`config.mk`:
```
export PLATFORM = asap7
export DESIGN_NAME = lc3_decode
export DESIGN_NICKNAME = d
export VERILOG_FILES = /design/src/rtl/lc3_pkg.sv /design/src/rtl/lc3_decode_lut.sv /design/src/rtl/lc3_decode.sv
export SDC_FILE = /design/constraint.sdc
export NUM_CORES = 1
export LEC_CHECK = 0
export BUFFER_PORTS_ARGS = -buffer_cell BUFx2_ASAP7_75t_R
export CAP_MARGIN = 20
export CORE_UTILIZATION = 50
export CORNER = BC
export DETAILED_ROUTE_END_ITERATION = 10
export PLACE_DENSITY = 0.81
export REMOVE_ABC_BUFFERS = 1
export SYNTH_ARGS = -nofsm -noshare
export SYNTH_HDL_FRONTEND = slang
export SYNTH_SLANG_ARGS = --single-unit
```
`constraint.sdc`:
```
# times in ps, capacitances in fF
create_clock -name clock -period 100 [get_ports clock]
set_input_delay 10 -clock clock [delete_from_list [all_inputs] [get_ports clock]]
set_output_delay 10 -clock clock [all_outputs]
set_load 2 [all_outputs]
```
`src/rtl/lc3_pkg.sv`:
```
// Shared LC-3 decode types: opcode map, execute-control field layout and writeback selects.
package lc3_pkg;

  typedef enum logic [3:0] {
    OpBr  = 4'b0000,
    OpAdd = 4'b0001,
    OpLd  = 4'b0010,
    OpSt  = 4'b0011,
    OpAnd = 4'b0101,
    OpLdr = 4'b0110,
    OpStr = 4'b0111,
    OpNot = 4'b1001,
    OpLdi = 4'b1010,
    OpSti = 4'b1011,
    OpJmp = 4'b1100,
    OpLea = 4'b1110
  } opcode_e;

  typedef struct packed {
    logic [1:0] alu_control;
    logic [1:0] pcselect1;
    logic       pcselect2;
    logic       op2select;
  } e_control_t;

  localparam logic [1:0] AluAdd = 2'b00;
  localparam logic [1:0] AluAnd = 2'b01;
  localparam logic [1:0] AluNot = 2'b10;

  localparam logic [1:0] WSelAlu = 2'b00;
  localparam logic [1:0] WSelMem = 2'b01;
  localparam logic [1:0] WSelPc  = 2'b10;

endpackage

```
`src/rtl/lc3_decode_lut.sv`:
```
// Combinational opcode-to-control table; anything outside the map decodes to all-zero controls.
module lc3_decode_lut
  import lc3_pkg::*;
(
  input  logic [3:0] opcode,
  input  logic       imm_sel,
  output e_control_t e_control,
  output logic [1:0] w_control,
  output logic       mem_control,
  output logic       illegal
);

  always_comb begin
    e_control   = '0;
    w_control   = WSelAlu;
    mem_control = 1'b0;
    illegal     = 1'b0;
    case (opcode)
      OpAdd: begin
        e_control.alu_control = AluAdd;
        e_control.op2select   = ~imm_sel;
      end
      OpAnd: begin
        e_control.alu_control = AluAnd;
        e_control.op2select   = ~imm_sel;
      end
      OpNot: e_control.alu_control = AluNot;
      OpBr, OpSt: begin
        e_control.pcselect1 = 2'b01;
        e_control.pcselect2 = 1'b1;
      end
      OpLd: begin
        e_control.pcselect1 = 2'b01;
        e_control.pcselect2 = 1'b1;
        w_control           = WSelMem;
      end
      OpLdi: begin
        e_control.pcselect1 = 2'b01;
        e_control.pcselect2 = 1'b1;
        w_control           = WSelMem;
        mem_control         = 1'b1;
      end
      OpSti: begin
        e_control.pcselect1 = 2'b01;
        e_control.pcselect2 = 1'b1;
        mem_control         = 1'b1;
      end
      OpLea: begin
        e_control.pcselect1 = 2'b01;
        e_control.pcselect2 = 1'b1;
        w_control           = WSelPc;
      end
      OpLdr: begin
        e_control.pcselect1 = 2'b10;
        w_control           = WSelMem;
      end
      OpStr: e_control.pcselect1 = 2'b10;
      OpJmp: e_control.pcselect1 = 2'b11;
      default: illegal = 1'b1;
    endcase
  end

endmodule

```
`src/rtl/lc3_decode.sv`:
```
// LC-3 decode stage: registers instruction, next-PC and decoded controls in one cycle.
// Optional LC3_DECODE_ILLEGAL_DET_EN adds a registered 'illegal' flag for unsupported opcodes.
module lc3_decode
  import lc3_pkg::*;
#(
  parameter int unsigned DATA_W = 16
) (
  input  logic              clock,
  input  logic              reset,
  input  logic [DATA_W-1:0] npc_in,
  input  logic [DATA_W-1:0] instr_dout,
  input  logic [2:0]        psr,
  input  logic              enable_decode,
  output logic [DATA_W-1:0] IR,
  output logic [DATA_W-1:0] npc_out,
  output logic [5:0]        E_control,
  output logic [1:0]        W_control,
  output logic              Mem_control,
  output logic              decode_valid
`ifdef LC3_DECODE_ILLEGAL_DET_EN
  ,
  output logic              illegal
`endif
);

  e_control_t lut_e;
  logic [1:0] lut_w;
  logic       lut_mem;
  logic       lut_illegal;

  e_control_t e_q;
  logic [1:0] w_q;
  logic       mem_q;

  // Condition codes are consumed later in the pipe, never here.
  logic unused_psr;
  assign unused_psr = ^psr;

  lc3_decode_lut u_lut (
    .opcode      (instr_dout[DATA_W-1 -: 4]),
    .imm_sel     (instr_dout[5]),
    .e_control   (lut_e),
    .w_control   (lut_w),
    .mem_control (lut_mem),
    .illegal     (lut_illegal)
  );

  always_ff @(posedge clock or negedge reset) begin
    if (!reset) begin
      IR           <= '0;
      npc_out      <= '0;
      e_q          <= '0;
      w_q          <= '0;
      mem_q        <= 1'b0;
      decode_valid <= 1'b0;
    end else begin
      decode_valid <= enable_decode;
      if (enable_decode) begin
        IR      <= instr_dout;
        npc_out <= npc_in;
        e_q     <= lut_e;
        w_q     <= lut_w;
        mem_q   <= lut_mem;
      end
    end
  end

  assign E_control   = e_q;
  assign W_control   = w_q;
  assign Mem_control = mem_q;

`ifdef LC3_DECODE_ILLEGAL_DET_EN
  always_ff @(posedge clock or negedge reset) begin
    if (!reset) begin
      illegal <= 1'b0;
    end else begin
      illegal <= enable_decode & lut_illegal;
    end
  end
`else
  logic unused_illegal;
  assign unused_illegal = lut_illegal;
`endif

endmodule

```
==> summary.md <==
| Metric | Value |
|---|---|
| Horizontal extent of the die | `~9.4 um` |
| CTS clock-pin slew for the worst setup and hold paths | `about 28 ps` |
| Clock buffers created by TritonCTS | `5` |
| Core Area | `approximately 51 um^2` |
| CTS tree | `done` |
| Top cell type's share of synthesized area | `0.589` |
| Slew at the pin closest to its max-slew limit | `approximately 58 ps` |
| Largest net degree at the start of global routing | `43` |
| Synth Instances | `between 150 and 200` |
| Total wirelength of the detailed-routed design | `~660 um` |
| Final design utilization | `0.853` |
| Category of the critical setup timing path | `flip-flop to primary output` |
| Nets@finish | `roughly 430` |
| Fillers | `235` |
| Area growth from synthesis to layout | `61.5%` |
| Global-route total usage across every layer | `0.0911` |
| Max frequency | `slightly above 8 GHz` |
| Status | `finished, violations left` |
| Unrepaired setup endpoints after global routing | `yes` |
| Placement Setup Slack | `-9.05 ps` |
| Floorplan die area | `between 80 and 90 um^2` |
| M3 track demand over resource in global routing | `0.180` |
| Yosys warning total | `1` |
| Effective utilization at floorplan | `0.528` |
| Number of max-cap violations | `0` |
| Via total after detailed routing | `2380` |
| Worst Path Arrival | `110 ps` |
| Number of iterations in the first detailed-routing pass | `4` |
| Global-route M2 utilization | `0.194` |
| Post-synthesis register bit count | `42` |
| Post-synthesis cell type count | `21` |
| Busiest layer in global routing | `M2` |
| DR WL/cell | `1.49 um` |
| Leakage power of the design | `approximately 22 nW` |
| Clk Latency, worst-skew pair | `just under 40 ps` |
| Crit path launch type | `flip-flop` |
| Top cells by count, synth | `INVx1_ASAP7_75t_R (45), DFFASRHQNx1_ASAP7_75t_R (42), AO21x1_ASAP7_75t_R (34)` |
| M4 track demand over resource | `0.0398` |
| Violations in the final reports | `setup timing` |
| Remaining global-route overflow | `0` |
| CP required | `90 ps` |
| Cell with the most instances after synthesis | `INVx1_ASAP7_75t_R` |
| Gpl congestion | `about 0.53` |
| Drc violations | `0` |
| Total number of H-tree levels | `2` |
| Die H | `between 9 and 10 um` |
| Number of top-level pins | `80` |
| Maximum net fanout on the critical path | `2` |
| CTS root buf | `BUFx2_ASAP7_75t_R` |
| Sinks on the clock net | `42` |
| Final worst setup slack | `-20.3 ps` |
| Clock Path Buffers | `2` |
| Wire length on M2 | `approximately 230 um` |
| Most frequently used flop master after synthesis | `DFFASRHQNx1_ASAP7_75t_R` |
| Count of inserted antenna diode cells | `0` |
| Pins over their slew limit | `0` |
| Avg Cell Area, Syn | `between 0.1 and 0.15 um^2` |
| Global-route wire length before repair | `1020 um` |
| Routed wire length on M3 | `between 300 and 400 um` |
| Fraction of layout instances using a drive strength above 1 | `0.535` |
| Netlist area before placement | `27.0 um^2` |
| Final setup skew | `0 ps` |
| Class of the tightest hold or removal check | `input port to flip-flop` |
| DP HPWL | `about 400 um` |
| Via density | `~5.4` |
| Cell type with the highest aggregate area in the netlist | `DFFASRHQNx1_ASAP7_75t_R` |
| Initial detailed-routing violation count | `53` |
| Via count of the first global-routing pass | `between 2000 and 2500` |
| Fin. Hold Viols | `0` |
| Largest cells by area after synthesis | `DFFASRHQNx1_ASAP7_75t_R (59%), AO21x1_ASAP7_75t_R (11%), AND2x2_ASAP7_75t_R (10%)` |
| Antenna-violating nets left | `0` |
| Quantity of I/O buffers inserted on ports | `76` |
| Crit path capture type | `primary output` |
| Pwr dens | `roughly 30000 nW/um^2` |
| Final period util | `1.20` |
| Sequential fraction of the synthesis area | `0.589` |
| Share of async-settable or async-resettable flops after synthesis | `1.00` |
| M4 wire length | `around 88 um` |
| Site row count | `26` |
| # setup viols final | `48` |
| Peak supply drop | `between 8 and 9 mV` |
| Relative slew slack | `0.818` |
| Minimum clock period | `~120 ps` |
-- kinds of logic after synthesis --
| kind of cell | count (synthesis) | share of synthesized area |
|---|---|---|
| AOI/OAI and AO/OA | 44 | 0.153 |
| buffers and inverters | 56 | 0.108 |
| DFF | 42 | 0.589 |
| and+or+nand+nor | 44 | 0.147 |
| other | 1 | 0.00162 |
-- where the power goes --
group          total (mW)  switching, mW  internal [mW]
registers           0.558         0.0180          0.540
clock network       0.301          0.202         0.0988
logic               0.452          0.195          0.257
-- layout make-up --
cell class | instances | area, um^2 | area share
multi-input cells | 88 | 8.12 | 0.186
inverters | 46 | 2.03 | 0.0464
well taps | 52 | 1.52 | 0.0347
clock inverters | 1 | 0.0729 | 0.00167
flip-flops and latches | 42 | 15.9 | 0.365
tie cells | 42 | 1.84 | 0.0421
repair buffers | 163 | 13.6 | 0.312
clock buffers | 7 | 0.510 | 0.0117
-- metrics by stage --
stage                     cell area, um^2  hold WS (ps)  power, mW  setup TNS [ps]  std cells
after detailed placement             36.2          25.6      0.893           -79.9        356
after CTS                            42.4          1.60       1.28            -746        428
final                                43.6          2.71       1.31            -755        441
after floorplan                      27.9         -6.90      0.742           -8.91        218
after global placement               36.2          26.0      0.890           -62.2        356
after global routing                 43.6         0.525       1.35            -974        441
-- sequential cells by signal, indices dropped and copies added, names as in the netlist --
| register | flops |
|---|---|
| IR | 16 |
| npc_out | 16 |
| E_control | 6 |
| W_control | 2 |
| Mem_control | 1 |
| decode_valid | 1 |
-- worst paths after layout --
kind,from,endpoint,slack (ps),cells past startpoint
min,npc_in[12],npc_out[12],3,4
min in group asynchronous,reset,npc_out[13],15,5
min reg2reg,E_control[5],E_control[5],49,2
max,npc_out[12],npc_out[12],-20,2
max reg2reg,E_control[4],E_control[4],-6,4
max in group asynchronous,reset,npc_out[1],65,5
-- cell usage in the layout (no fill, tap or decap) --
cell                     count
INVx1_ASAP7_75t_R           45
BUFx6f_ASAP7_75t_R           8
OR5x1_ASAP7_75t_R            1
DFFASRHQNx1_ASAP7_75t_R     42
AO221x1_ASAP7_75t_R          1
NAND2x1_ASAP7_75t_R          5
OA211x2_ASAP7_75t_R          3
AND5x1_ASAP7_75t_R           2
AND4x1_ASAP7_75t_R           1
NOR2x1_ASAP7_75t_R           1
OR4x1_ASAP7_75t_R            2
BUFx3_ASAP7_75t_R           80
AND3x1_ASAP7_75t_R           1
INVx2_ASAP7_75t_R            1
INVx3_ASAP7_75t_R            1
TIEHIx1_ASAP7_75t_R         42
AO32x1_ASAP7_75t_R           1
OAI21x1_ASAP7_75t_R          3
BUFx2_ASAP7_75t_R           82
OA21x2_ASAP7_75t_R           2
AO21x1_ASAP7_75t_R          34
AND2x2_ASAP7_75t_R          31
-- layer usage --
layer,vias to the layer above,share of wire
M7,-,0
M6,0,0
M5,0,0.049
M4,38,0.13
M3,192,0.47
M2,1220,0.35
M1,930,-
-- critical path, cell delays in order, from the launching register on --
cell and delay, ps:
DFFASRHQNx1_ASAP7_75t_R 44, INVx1_ASAP7_75t_R 11, BUFx3_ASAP7_75t_R 15
-- what timing repair did --
item / in CTS / in global routing
pin swaps: 0 / 2
hold buffers: 41 / 1
setup buffers: 23 / 12
setup endpoints to repair: 42 / 43
resized for setup: 42 / 2
hold endpoints to repair: 79 / 1
(Power assumes the default switching activity.)
